`src/rtl/key_event_ctrl.sv`:
```
// Four-key debouncer with a round-robin scanner that reports press, release and
// long-press events through a 4-entry event FIFO with a sticky overflow flag.
module key_event_ctrl #(
    parameter int TICK_DIV       = 100000,
    parameter int STABLE_SAMPLES = 4,
    parameter int LONG_TICKS     = 50
) (
    input  logic       clk,
    input  logic       rst,
    input  logic [3:0] keys_in,
    output logic [3:0] keys_db,
    output logic       ev_valid,
    input  logic       ev_ready,
    output logic [1:0] ev_key,
    output logic [1:0] ev_code,
    output logic       overflow,
    input  logic       clr_ovf
);
    localparam int N_KEYS     = 4;
    localparam int FIFO_DEPTH = 4;
    localparam int PW         = (TICK_DIV > 1) ? $clog2(TICK_DIV) : 1;

    typedef enum logic {IDLE = 1'b0, SCAN = 1'b1} state_t;

    state_t          state_reg;
    logic [1:0]      idx_reg;
    logic [PW-1:0]   presc_reg;
    logic            tick;
    logic            scan_active;

    logic [N_KEYS-1:0] sync_all;
    logic [3:0]        stab_all [N_KEYS];
    logic [7:0]        hold_all [N_KEYS];

    logic       cur_sync, cur_db, differ;
    logic [3:0] cur_stab, stab_inc, stab_next;
    logic [7:0] cur_hold, hold_next;
    logic       toggle, long_ev, push;
    logic [1:0] push_code;

    logic [3:0] fifo_mem [FIFO_DEPTH];
    logic [1:0] wr_ptr_reg, rd_ptr_reg;
    logic [2:0] count_reg;
    logic       ovf_reg;
    logic       pop, push_ok, drop;
    logic [3:0] head;

    // Sample-tick prescaler
    always_ff @(posedge clk) begin
        if (rst || presc_reg == PW'(TICK_DIV - 1))
            presc_reg <= '0;
        else
            presc_reg <= presc_reg + 1'b1;
    end
    assign tick = (presc_reg == PW'(TICK_DIV - 1));

    always_ff @(posedge clk) begin
        if (rst) begin
            state_reg <= IDLE;
            idx_reg   <= 2'd0;
        end else begin
            case (state_reg)
                IDLE: if (tick) begin
                    state_reg <= SCAN;
                    idx_reg   <= 2'd0;
                end
                SCAN: begin
                    idx_reg <= idx_reg + 2'd1;
                    if (idx_reg == 2'd3) state_reg <= IDLE;
                end
                default: state_reg <= IDLE;
            endcase
        end
    end
    assign scan_active = (state_reg == SCAN);

    genvar gi;
    generate
        for (gi = 0; gi < N_KEYS; gi++) begin : g_key
            logic       sync1_reg, sync2_reg, db_reg;
            logic [3:0] stab_reg;
            logic [7:0] hold_reg;

            always_ff @(posedge clk) begin
                if (rst) begin
                    sync1_reg <= 1'b0;
                    sync2_reg <= 1'b0;
                    db_reg    <= 1'b0;
                    stab_reg  <= 4'd0;
                    hold_reg  <= 8'd0;
                end else begin
                    sync1_reg <= keys_in[gi];
                    sync2_reg <= sync1_reg;
                    if (scan_active && idx_reg == 2'(gi)) begin
                        stab_reg <= stab_next;
                        hold_reg <= hold_next;
                        if (toggle) db_reg <= ~db_reg;
                    end
                end
            end

            assign sync_all[gi] = sync2_reg;
            assign keys_db[gi]  = db_reg;
            assign stab_all[gi] = stab_reg;
            assign hold_all[gi] = hold_reg;
        end
    endgenerate

    // Shared per-key update logic for whichever key is being scanned this cycle
    always_comb begin
        cur_sync  = sync_all[idx_reg];
        cur_db    = keys_db[idx_reg];
        cur_stab  = stab_all[idx_reg];
        cur_hold  = hold_all[idx_reg];
        differ    = cur_sync ^ cur_db;
        stab_inc  = cur_stab + 4'd1;
        toggle    = scan_active && differ && (stab_inc == 4'(STABLE_SAMPLES));
        stab_next = (differ && !toggle) ? stab_inc : 4'd0;
        hold_next = cur_hold;
        if (toggle || !cur_db)
            hold_next = 8'd0;
        else if (cur_hold < 8'(LONG_TICKS))
            hold_next = cur_hold + 8'd1;
        // The toggle event wins, so a long event can never share a scan with an edge event
        long_ev   = scan_active && cur_db && !toggle && (cur_hold == 8'(LONG_TICKS - 1));
        push      = toggle || long_ev;
        push_code = toggle ? {1'b0, cur_db} : 2'b10;
    end

    assign pop     = (count_reg != 3'd0) && ev_ready;
    assign push_ok = push && ((count_reg != 3'(FIFO_DEPTH)) || pop);
    assign drop    = push && !push_ok;

    always_ff @(posedge clk) begin
        if (push_ok) fifo_mem[wr_ptr_reg] <= {idx_reg, push_code};
    end

    always_ff @(posedge clk) begin
        if (rst) begin
            wr_ptr_reg <= 2'd0;
            rd_ptr_reg <= 2'd0;
            count_reg  <= 3'd0;
            ovf_reg    <= 1'b0;
        end else begin
            if (push_ok) wr_ptr_reg <= wr_ptr_reg + 2'd1;
            if (pop)     rd_ptr_reg <= rd_ptr_reg + 2'd1;
            count_reg <= count_reg + 3'(push_ok) - 3'(pop);
            if (drop)
                ovf_reg <= 1'b1;
            else if (clr_ovf)
                ovf_reg <= 1'b0;
        end
    end

    // Head is masked while empty so the outputs read zero after reset
    assign head     = fifo_mem[rd_ptr_reg];
    assign ev_valid = (count_reg != 3'd0);
    assign ev_key   = ev_valid ? head[3:2] : 2'd0;
    assign ev_code  = ev_valid ? head[1:0] : 2'd0;
    assign overflow = ovf_reg;
endmodule

```
`config.mk`:
```
export PLATFORM = asap7
export DESIGN_NAME = key_event_ctrl
export DESIGN_NICKNAME = d
export VERILOG_FILES = /design/src/rtl/key_event_ctrl.sv
export SDC_FILE = /design/constraint.sdc
export NUM_CORES = 1
export LEC_CHECK = 0
export ABC_CLOCK_PERIOD_IN_PS = 750
export BUFFER_PORTS_ARGS = -buffer_cell BUFx2_ASAP7_75t_R
export CAP_MARGIN = 20
export CORE_MARGIN = 1.2
export CORE_UTILIZATION = 50
export CORNER = TC
export CTS_BUF_LIST = BUFx8_ASAP7_75t_R BUFx16f_ASAP7_75t_R
export DETAILED_ROUTE_END_ITERATION = 12
export PLACE_DENSITY = 0.73
export SLEW_MARGIN = 20
export SYNTH_ARGS = -nofsm -noshare
export SYNTH_HDL_FRONTEND = slang
export SYNTH_SLANG_ARGS = --single-unit
```
`constraint.sdc`:
```
# times in ps, capacitances in fF
create_clock -name clk -period 750 [get_ports clk]
set_clock_uncertainty 15 [all_clocks]
set_input_delay 112.5 -clock clk [delete_from_list [all_inputs] [get_ports clk]]
set_output_delay 112.5 -clock clk [all_outputs]
set_load 1 [all_outputs]
```
# After elaboration in Yosys (flattened, before gate mapping)
# Memory sizes are Yosys's and may differ from the RTL's. A register that Yosys moved wholly into a read port is not among the register bits.
# Index checks and enable logic that the tools add are counted.
# totals
regBits	88
ramBits	16
inputBits	8
output_inout_bits	10
word_cells	108
mem_count	1
# op_classes
addsub	8
order_cmp	3
eq_ne	8
n_mux	27
bitwise	7
n_reduce_logical	27
# memory_table
name	words	width	read_ports	rd_ports_with_merged_regs	wr	line_no	source
fifo_mem	4	4	1	1	1	41	logic [3:0] fifo_mem [FIFO_DEPTH];
# op_table
op	count
$mux W8	4
$add A17 B1 Y17 const B	1
$eq A17 B17 Y1 const B	1
$bmux W8 S2	1
$logic_and A1 B1 Y1	13
$mux W2	6
$mux W4	3
$add A8 B1 Y8 const B	1
$bmux W4 S2	1
$eq A8 B6 Y1 const B	1
$lt A8 B6 Y1 const B	1
$mux W1	8
$reduce_and A2 Y1	4
$add A2 B1 Y2 const B	3
$not A1 Y1	5
$add A4 B1 Y4 const B	1
$bmux W1 S2	2
$eq A2 B2 Y1 const B	2
$eq A4 B3 Y1 const B	1
$logic_or A1 B1 Y1	4
$pmux W2 S2	1
$add A3 B1 Y3	1
$ge A3 B3 Y1 const B	1
$logic_not A1 Y1	3
11 further kinds	11

# Depth between registers and ports, before layout
# Gate-level depths: netlist (run 1).
# logic_depth
ltp_word	15
ltp_mapped	14
mapped_depth_nobuf	11

# Worst setup path before layout (run 1)
# No wires, ideal clock.
# synth_timing
path_kind	reg2reg
from	register idx_reg[0]
to	register count_reg[2]
setup_time_ps	17.2
arrival_ps	422.7
required_time_ps	717.8
setup_slack_ps	295.1
path_stages_with_launch	13
n_path_buf	2
period_less_slack_ps	454.9
path_cell_list	DFFHQNx1 -> BUFx6f -> BUFx2 -> OA211x2 -> OR5x1 -> AOI211x1 -> AO211x2 -> OAI21x1 -> AND2x2 -> FAx1 -> XNOR2x2 -> XNOR2x2 -> AND2x2
# synth_via
elab_chain_len	14
word_cells_on_any_way	25
cone_classes	add/sub: 3; eq/ne: 2; mux: 10; bitwise: 2; reduce/logical: 8
# synth_lines
item	line_no	source
start, declared	26	logic [1:0] idx_reg;
start signal, assigned	68	idx_reg <= idx_reg + 2'd1;
$not A2 Y3 (implied by the code)	113, 114	
$bmux W4 S2	113	cur_stab = stab_all[idx_reg];
$mux W4 (implied by the code) (2 in a row)	113	
$add A4 B1 Y4	116	stab_inc = cur_stab + 4'd1;
$eq A4 B3 Y1	117	toggle = scan_active && differ && (stab_inc == 4'(STABLE_SAMPLES));
$logic_and A1 B1 Y1	117	
$logic_not A1 Y1	125	long_ev = scan_active && cur_db && !toggle && (cur_hold == 8'(LONG_TICKS - 1));
$logic_and A1 B1 Y1 (2 in a row)	125	
$logic_or A1 B1 Y1 (*)	126	push = toggle || long_ev;
$logic_and A1 B1 Y1 (*)	131	assign push_ok = push && ((count_reg != 3'(FIFO_DEPTH)) || pop);
$add A3 B1 Y3 (*)	147	count_reg <= count_reg + 3'(push_ok) - 3'(pop);
$sub A3 B1 Y3 (*)	147	
end signal, assigned	147	
end, declared	43	logic [2:0] count_reg;
# Every way passes the cells marked *; elsewhere a longest branch is shown, timed or not. The select of a mux whose other input is x is not followed.
# A chain may end at the register's enable or synchronous reset.

# Worst setup path after layout (run 1)
# Ends and elaborated chain as after synthesis.

==> results of run 1 <==
[worst max-delay path, stage by stage, from the launching register on]
cell,delay [ps]
DFFHQNx2_ASAP7_75t_R,118
INVx2_ASAP7_75t_R,87
AO211x2_ASAP7_75t_R,58
AO22x1_ASAP7_75t_R,39
AOI211x1_ASAP7_75t_R,28
AOI21x1_ASAP7_75t_R,48
OAI21x1_ASAP7_75t_R,19
AND2x2_ASAP7_75t_R,25
FAx1_ASAP7_75t_R,24
XNOR2x2_ASAP7_75t_R,41
XNOR2x2_ASAP7_75t_R,28
AND2x2_ASAP7_75t_R,19
[routing by layer]
layer,vias to the layer above,track usage [%],wire [um]
M1,2016,-,-
M2,2724,17.6,559
M3,231,14.0,635
M4,30,1.69,108
M5,0,2.30,30
M6,0,0,0
M7,-,0,0
[Yosys cell counts]
master	instances	area share (%)
AND2x2_ASAP7_75t_R	36	4.0
AND3x1_ASAP7_75t_R	29	3.2
AND3x2_ASAP7_75t_R	1	0.13
AND4x1_ASAP7_75t_R	12	1.6
AND5x1_ASAP7_75t_R	3	0.44
AO211x2_ASAP7_75t_R	15	4.4
AO21x1_ASAP7_75t_R	13	1.4
AO221x1_ASAP7_75t_R	1	0.18
AO22x1_ASAP7_75t_R	4	0.67
AO31x2_ASAP7_75t_R	1	0.30
AO32x1_ASAP7_75t_R	2	0.30
AOI211x1_ASAP7_75t_R	7	1.6
AOI21x1_ASAP7_75t_R	24	3.5
AOI22x1_ASAP7_75t_R	1	0.18
BUFx2_ASAP7_75t_R	34	3.1
BUFx3_ASAP7_75t_R	3	0.33
BUFx4f_ASAP7_75t_R	1	0.15
BUFx6f_ASAP7_75t_R	4	0.74
DFFHQNx1_ASAP7_75t_R	106	39
FAx1_ASAP7_75t_R	1	0.26
INVx1_ASAP7_75t_R	47	2.6
INVx2_ASAP7_75t_R	2	0.15
NAND2x1_ASAP7_75t_R	62	6.9
NOR2x1_ASAP7_75t_R	27	3.0
NOR3x1_ASAP7_75t_R	1	0.20
OA211x2_ASAP7_75t_R	44	6.5
OA21x2_ASAP7_75t_R	13	1.7
OA22x2_ASAP7_75t_R	2	0.37
OAI21x1_ASAP7_75t_R	8	1.2
OAI22x1_ASAP7_75t_R	10	1.8
OR2x2_ASAP7_75t_R	18	2.0
OR3x1_ASAP7_75t_R	24	2.7
OR4x1_ASAP7_75t_R	9	1.2
OR4x2_ASAP7_75t_R	1	0.15
OR5x1_ASAP7_75t_R	8	1.2
XNOR2x1_ASAP7_75t_R	1	0.22
XNOR2x2_ASAP7_75t_R	8	1.6
XOR2x2_ASAP7_75t_R	4	0.81
[placed cells by master, fill, tap and decap left out, types with 2 or more instances in the layout]
cell type               n
DFFHQNx1_ASAP7_75t_R  105
NAND2x1_ASAP7_75t_R    62
INVx1_ASAP7_75t_R      50
OA211x2_ASAP7_75t_R    44
AND2x2_ASAP7_75t_R     36
AND3x1_ASAP7_75t_R     29
NOR2x1_ASAP7_75t_R     27
AOI21x1_ASAP7_75t_R    24
OR3x1_ASAP7_75t_R      24
OR2x2_ASAP7_75t_R      18
BUFx2_ASAP7_75t_R      17
AO211x2_ASAP7_75t_R    15
OA21x2_ASAP7_75t_R     13
AO21x1_ASAP7_75t_R     13
AND4x1_ASAP7_75t_R     12
OAI22x1_ASAP7_75t_R    10
OR4x1_ASAP7_75t_R       9
BUFx8_ASAP7_75t_R       9
OR5x1_ASAP7_75t_R       8
OAI21x1_ASAP7_75t_R     8
XNOR2x2_ASAP7_75t_R     8
AOI211x1_ASAP7_75t_R    7
INVx2_ASAP7_75t_R       4
AO22x1_ASAP7_75t_R      4
XOR2x2_ASAP7_75t_R      4
BUFx3_ASAP7_75t_R       4
AND5x1_ASAP7_75t_R      3
AO32x1_ASAP7_75t_R      2
OA22x2_ASAP7_75t_R      2
[through the flow]
stage | cells | util, % | power [mW] | hold WS [ps]
4_1_cts | 671 | 54.0 | 0.346 | 33.0
3_3_place_gp | 656 | 52.6 | 0.245 | 34.6
3_5_place_dp | 656 | 52.6 | 0.245 | 35.0
2_1_floorplan | 587 | - | 0.235 | 33.9
6_report | 671 | 54.0 | 0.343 | 32.1
5_1_grt | 671 | 54.0 | 0.353 | 33.5
[cell families (layout without fill, tap and decap cells)]
kind of cell | count (synthesis) | in the layout | synth area share [%]
compound gates | 145 | 145 | 24.2
xor+xnor | 13 | 13 | 2.66
fa+ha+maj | 1 | 1 | 0.259
buf+inv | 91 | 85 | 7.12
flops | 106 | 106 | 39.2
simple gates | 231 | 231 | 26.6
[final timing paths]
path | startpoint | end | slack (ps)
worst max-delay path | idx_reg[0] | count_reg[2] | 177
worst min-delay path | g_key[1].sync1_reg | g_key[1].sync2_reg | 32
worst max register to register | idx_reg[0] | count_reg[2] | 177
worst min register to register | g_key[1].sync1_reg | g_key[1].sync2_reg | 32
[power breakdown]
group | switching, mW | total (mW) | leakage (nW) | internal, mW
Clock | 0.0531 | 0.104 | 2.84 | 0.0514
Sequential | 0.00618 | 0.181 | 23.2 | 0.175
Combinational | 0.0248 | 0.0575 | 50.5 | 0.0326
[layout make-up]
cell class	count	area (um^2)	area share (%)
multi-input cells	390	42.3	51.8
flip-flops and latches	106	30.9	37.8
well taps	90	2.62	3.21
inverters	49	2.17	2.66
clock buffers	10	1.90	2.32
repair buffers	21	1.59	1.94
clock inverters	5	0.248	0.303
==> metrics.log, run 1 <==
INFO  metric cts.reportedPaths.clkPinSlew = 18 ps
INFO  metric grt_pass1_wl = approximately 2200 um
INFO  metric rsz0062_at_grt = no
INFO  metric worst_slew_margin_rel = between 50% and 60%
INFO  metric max_slew_violations = 0
INFO  metric via_count = approximately 5,000
INFO  metric dieWidth = 15.0 um
INFO  metric critical_path.endpoint_type = flop
INFO  metric postSynthNetCount = 596
INFO  metric wl_per_cell = 1.99 um
INFO  metric ctsHoldBuffers = 0
INFO  metric power_density = between 4000 and 5000 nW/um^2
INFO  metric fin_nets = 586
INFO  metric detailedPlace.worstSlack = approximately 180 ps
INFO  metric final_min_period_over_clock_period = around three quarters
INFO  metric syn_inst = 587
INFO  metric maxCapViolCount = 0
INFO  metric grt_start_max_net_pins = 42
INFO  metric post_cts.repair.setup_buffers = 0
INFO  metric synth.avg_cell_area = 0.134 um^2
INFO  metric setup-violations-final = 0
INFO  metric grt.total_usage = 7.31%
INFO  metric clock_tree_from_tritoncts = built
INFO  metric drc = 0
INFO  metric ys_seq_elements = about 110
INFO  metric timing.fmax = between 1500 and 2000 MHz
INFO  metric static-leakage-power = roughly 77 nW
INFO  metric count_of_cell_types_in_the_netlist = 38
INFO  metric routabilityCongestion = approximately 0.53
INFO  metric crit_required = slightly below 800 ps
INFO  metric grt_remaining_overflow = 0
INFO  metric dp_hpwl = just over 900 um
INFO  metric top_level_ports = 18
INFO  metric clock_sink_count = roughly 110
INFO  metric cts.root.buffer_cell = BUFx8_ASAP7_75t_R
INFO  metric timing.critical_path.fanout_max = 35
INFO  metric post_route_cells_drive_above_1_share = between 30% and 40%
INFO  metric floorplan.die_area = 224 um^2
INFO  metric drt_pass1_iterations = 4
INFO  metric cts-resized-gates = 0
INFO  metric row_count = 45
INFO  metric setup_ws = 177 ps
INFO  metric area_delta_synth_final = 3.72%
INFO  metric peakVddDrop = roughly 0.0014 V
INFO  metric final.fill_count = ~800
INFO  metric min_path_type = reg -> reg
INFO  metric cts-buffers-inserted = 9
INFO  metric largest_reg_flops = 32
INFO  metric finalWorstPathRequiredPeriod = between 500 and 600 ps
INFO  metric drt-initial-drc-count = 180
INFO  metric antenna_cells = 0
INFO  metric die_h = approximately 15 um
INFO  metric final_hold_viol_count = 0
INFO  metric placeableCoreArea = roughly 150 um^2
INFO  metric seq_area_frac_synth = 39.2%
INFO  metric dpl-instance-area = roughly 80 um^2
INFO  metric kind_of_start_point_of_the_critical_path = flop
INFO  metric final_non_filler_cell_area = just over 80 um^2
INFO  metric clk-insertion-delay-late = roughly 56 ps
INFO  metric htreeDepth = 3
INFO  metric status = complete, no violations
INFO  metric hold_path_depth = 1
INFO  metric crit_arrival = between 600 and 700 ps
INFO  metric totalWireLength = between 1000 and 1500 um
INFO  metric worst-slew-pin-transition = between 150 and 200 ps
INFO  metric cts_buffer_depth = 2
INFO  metric synth_warnings = 1
INFO  metric post_synthesis_cell_area = a little under 80 um^2
INFO  metric final.setup.tns = 0 ps
INFO  metric critPathKind = reg -> reg
INFO  metric post_drt_via_cell_ratio = between 7 and 8
INFO  metric route.antenna.remaining_nets = 0
INFO  metric effective_utilization_at_floorplan = between 50% and 60%
INFO  metric reg2regPathDepth = 11
INFO  metric grt_pass1_vias = ~4,500
INFO  metric numPortBuffers = 17
(Power assumes the default switching activity.)
==> run 2, diff against run 1 <==
- ABC_AREA: not set -> 1
- ABC_CLOCK_PERIOD_IN_PS: 750 -> 505
- PLACE_DENSITY: 0.73 -> 0.75
- clock period: 750 -> 505 ps (I/O delays scaled with it)
==> metrics.log, run 2 <==
INFO  metric max_slew_violations = 0
INFO  metric cts-resized-gates = 0
INFO  metric dp_hpwl = slightly below 1000 um
INFO  metric timing.critical_path.fanout_max = 17
INFO  metric ys_dominant_reg_cell = DFFHQNx1_ASAP7_75t_R
INFO  metric ys_seq_elements = 106
INFO  metric power_density = ~6000 nW/um^2
INFO  metric synth_commonest_cells = DFFHQNx1_ASAP7_75t_R (106), NOR2x1_ASAP7_75t_R (74), AO21x1_ASAP7_75t_R (72)
INFO  metric dieWidth = about 15 um
INFO  metric critPathBufInv = 2
INFO  metric ctsHoldBuffers = 0
INFO  metric min_path_type = in -> reg
INFO  metric finalWorstPathRequiredPeriod = 461 ps
INFO  metric placeableCoreArea = 156 um^2
INFO  metric postSynthNetCount = approximately 620
INFO  metric antenna_cells = 0
INFO  metric hold_path_depth = 2
INFO  metric drc = 0
INFO  metric fin_nets = 628
INFO  metric crit_arrival = 490 ps
INFO  metric seq_area_frac_synth = between 30 and 40%
INFO  metric regToRegStartpoint = idx_reg[1]
INFO  metric reg2regPathDepth = 14
INFO  metric row_count = 46
INFO  metric grt_start_max_net_pins = 50
INFO  metric drt-initial-drc-count = 80
INFO  metric totalWireLength = approximately 1400 um
INFO  metric cp_top_family = simple AND/OR/NAND/NOR gates
INFO  metric synth_warnings = 1
INFO  metric synth_top_cell_by_area = DFFHQNx1_ASAP7_75t_R
INFO  metric yosys.area.top_type_share = around 39%
INFO  metric timing.fmax = around 2200 MHz
INFO  metric critical_path.reg2reg.endpoint = wr_ptr_reg[1]
INFO  metric netlist_top_cells_area = DFFHQNx1_ASAP7_75t_R (39%), AOI21x1_ASAP7_75t_R (9.2%), NOR2x1_ASAP7_75t_R (8.1%)
INFO  metric multiInputGateArea = 43.3 um^2
INFO  metric critPathKind = reg -> reg
INFO  metric drt_pass1_iterations = 4
INFO  metric cts.root.buffer_cell = BUFx8_ASAP7_75t_R
INFO  metric synth_most_common_cell = DFFHQNx1_ASAP7_75t_R
INFO  metric area_delta_synth_final = 4.74%
INFO  metric crit_required = roughly 530 ps
INFO  metric grt.total_usage = under 10%
INFO  metric switching_power = about 0.14 mW
INFO  metric post_cts.repair.setup_buffers = 0
INFO  metric kind_of_start_point_of_the_critical_path = flop
INFO  metric layout.cells.most_common = DFFHQNx1_ASAP7_75t_R
INFO  metric grt_pass1_vias = ~5,000
INFO  metric cts-buffers-inserted = 9
INFO  metric static-leakage-power = 77.1 nW
INFO  metric power.combinational.fraction = 14.1%
INFO  metric peakVddDrop = between 0.002 and 0.003 V
INFO  metric cts_buffer_depth = 2
INFO  metric post_route_cells_drive_above_1_share = around 14%
INFO  metric floorplan.die_area = about 230 um^2
INFO  metric route.antenna.remaining_nets = 0
INFO  metric final_min_period_over_clock_period = between 90 and 100%
INFO  metric die_h = 15.1 um
INFO  metric post_drt_via_cell_ratio = slightly above 7
INFO  metric relative_contribution_of_the_clock_network_to_total_power = ~33%
INFO  metric maxCapViolCount = 0
INFO  metric register_area = 30.9 um^2
INFO  metric worstPathCellList = BUFx3, OAI21x1, NOR2x1, NOR2x2, NAND2x2, INVx2, NAND2x1, NOR2x2, NAND2x2, OAI21x1, NAND2x2, NOR2x2, NOR2x1, OA21x2
INFO  metric final.fill_count = 770
INFO  metric post_synthesis_cell_area = between 80 and 90 um^2
INFO  metric top_level_ports = 18
INFO  metric effective_utilization_at_floorplan = between 50% and 60%
INFO  metric critPathMaxStageDelay = between 70 and 80 ps
INFO  metric via_count = approximately 5,100
INFO  metric final_non_filler_cell_area = 84.0 um^2
INFO  metric final.setup.tns = 0 ps
INFO  metric internal_power = about 0.36 mW
INFO  metric clk-insertion-delay-late = approximately 58 ps
INFO  metric worst_hold_path_ep = g_key[2].sync1_reg
INFO  metric worst-slew-pin-transition = between 150 and 200 ps
INFO  metric numPortBuffers = 17
INFO  metric switching_share = 27.4%
INFO  metric grt_pass1_wl = 2270 um
INFO  metric critical_path.endpoint_type = flop
INFO  metric synthArstFlopShare = 0%
INFO  metric htreeDepth = 3
INFO  metric routabilityCongestion = between 0.5 and 0.6
INFO  metric status = complete, no violations
INFO  metric worst_slew_margin_rel = between 50% and 60%
INFO  metric synth.avg_cell_area = roughly 0.13 um^2
INFO  metric setup-violations-final = 0
INFO  metric cts.reportedPaths.clkPinSlew = between 15 and 20 ps
INFO  metric largest_reg_flops = 32
INFO  metric wl_per_cell = around 1.9 um
INFO  metric regToRegSetupSlack = roughly 44 ps
INFO  metric pwr-share-seq = a little over half
INFO  metric syn_inst = between 600 and 700
INFO  metric cpMaxStageDelayCell = DFFHQNx1_ASAP7_75t_R
INFO  metric count_of_cell_types_in_the_netlist = 31
INFO  metric dpl-instance-area = 81.7 um^2
INFO  metric rsz0062_at_grt = no
INFO  metric timing.hold.ws = approximately 23 ps
INFO  metric final_hold_viol_count = 0
INFO  metric mostFrequentLayoutCells = DFFHQNx1_ASAP7_75t_R (105), NOR2x1_ASAP7_75t_R (74), AO21x1_ASAP7_75t_R (72), AOI21x1_ASAP7_75t_R (63), INVx1_ASAP7_75t_R (55)
INFO  metric clock_tree_from_tritoncts = built
INFO  metric grt_remaining_overflow = 0
INFO  metric clock_sink_count = 106
INFO  metric hp-start = keys_in[2]
## run 2: worst max-delay path by stage
| stage | from | endpoint | cells after the start |
|---|---|---|---|
| final | idx_reg[1] | wr_ptr_reg[1] | 14 |
| after global routing | idx_reg[1] | wr_ptr_reg[1] | 14 |
| after CTS | idx_reg[1] | wr_ptr_reg[1] | 14 |
| after detailed placement | idx_reg[1] | wr_ptr_reg[1] | 14 |
| after global placement | idx_reg[1] | wr_ptr_reg[1] | 14 |
| after floorplan | idx_reg[0] | count_reg[1] | 14 |
## run 2: per-stage QoR
stage / cells / total power, mW / setup WS, ps / util, %
floorplan: 615 / 0.332 / 94.4 / -
global placement: 700 / 0.346 / 53.0 / 52.3
detailed placement: 700 / 0.347 / 46.9 / 52.3
CTS: 716 / 0.506 / 46.1 / 53.8
global route: 716 / 0.516 / 31.2 / 53.8
finish: 716 / 0.502 / 44.1 / 53.8
## run 2: worst reg2reg max path, stage by stage (launching register included)
cell and delay, ps:
DFFHQNx1_ASAP7_75t_R 76, BUFx3_ASAP7_75t_R 57, OAI21x1_ASAP7_75t_R 27, NOR2x1_ASAP7_75t_R 19, NOR2x2_ASAP7_75t_R 21, NAND2x2_ASAP7_75t_R 20
INVx2_ASAP7_75t_R 12, NAND2x1_ASAP7_75t_R 25, NOR2x2_ASAP7_75t_R 17, NAND2x2_ASAP7_75t_R 13, OAI21x1_ASAP7_75t_R 25, NAND2x2_ASAP7_75t_R 42
NOR2x2_ASAP7_75t_R 40, NOR2x1_ASAP7_75t_R 17, OA21x2_ASAP7_75t_R 24
## run 2: cells by family (layout without fill, tap and decap cells)
group | count (synthesis) | in the layout | share of synthesized area, %
flops | 106 | 106 | 38.5
buf+inv | 91 | 100 | 7.51
compound gates | 207 | 207 | 27.8
xor+xnor | 5 | 5 | 1.00
fa+ha+maj | 1 | 1 | 0.254
simple gates | 205 | 205 | 24.9
## run 2: per-layer routing
layer	global-route usage [%]	share of wire, %	routed length [um]	vias to the layer above
M1	-	-	-	2043
M2	17.4	39	534	2768
M3	15.8	51	699	215
M4	1.77	7.3	99	26
M5	1.83	2.0	27	0
M6	0	0	0	0
M7	0	0	0	-
## run 2: power groups by stage
stage / Combinational (mW) / Clock, mW / Sequential (mW)
after CTS: 0.0713 / 0.168 / 0.266
after global routing: 0.0748 / 0.175 / 0.266
final: 0.0707 / 0.165 / 0.266
after detailed placement: 0.0711 / 0 / 0.276
after floorplan: 0.0584 / 0 / 0.274
after global placement: 0.0703 / 0 / 0.276
## run 2: area by class of cell
| type | instances | area share, % |
|---|---|---|
| clock buffers | 10 | 2.08 |
| well taps | 92 | 3.19 |
| multi-input cells | 418 | 51.5 |
| repair buffers | 25 | 2.38 |
| flip-flops and latches | 106 | 36.8 |
| inverters | 59 | 3.30 |
| clock inverters | 6 | 0.729 |
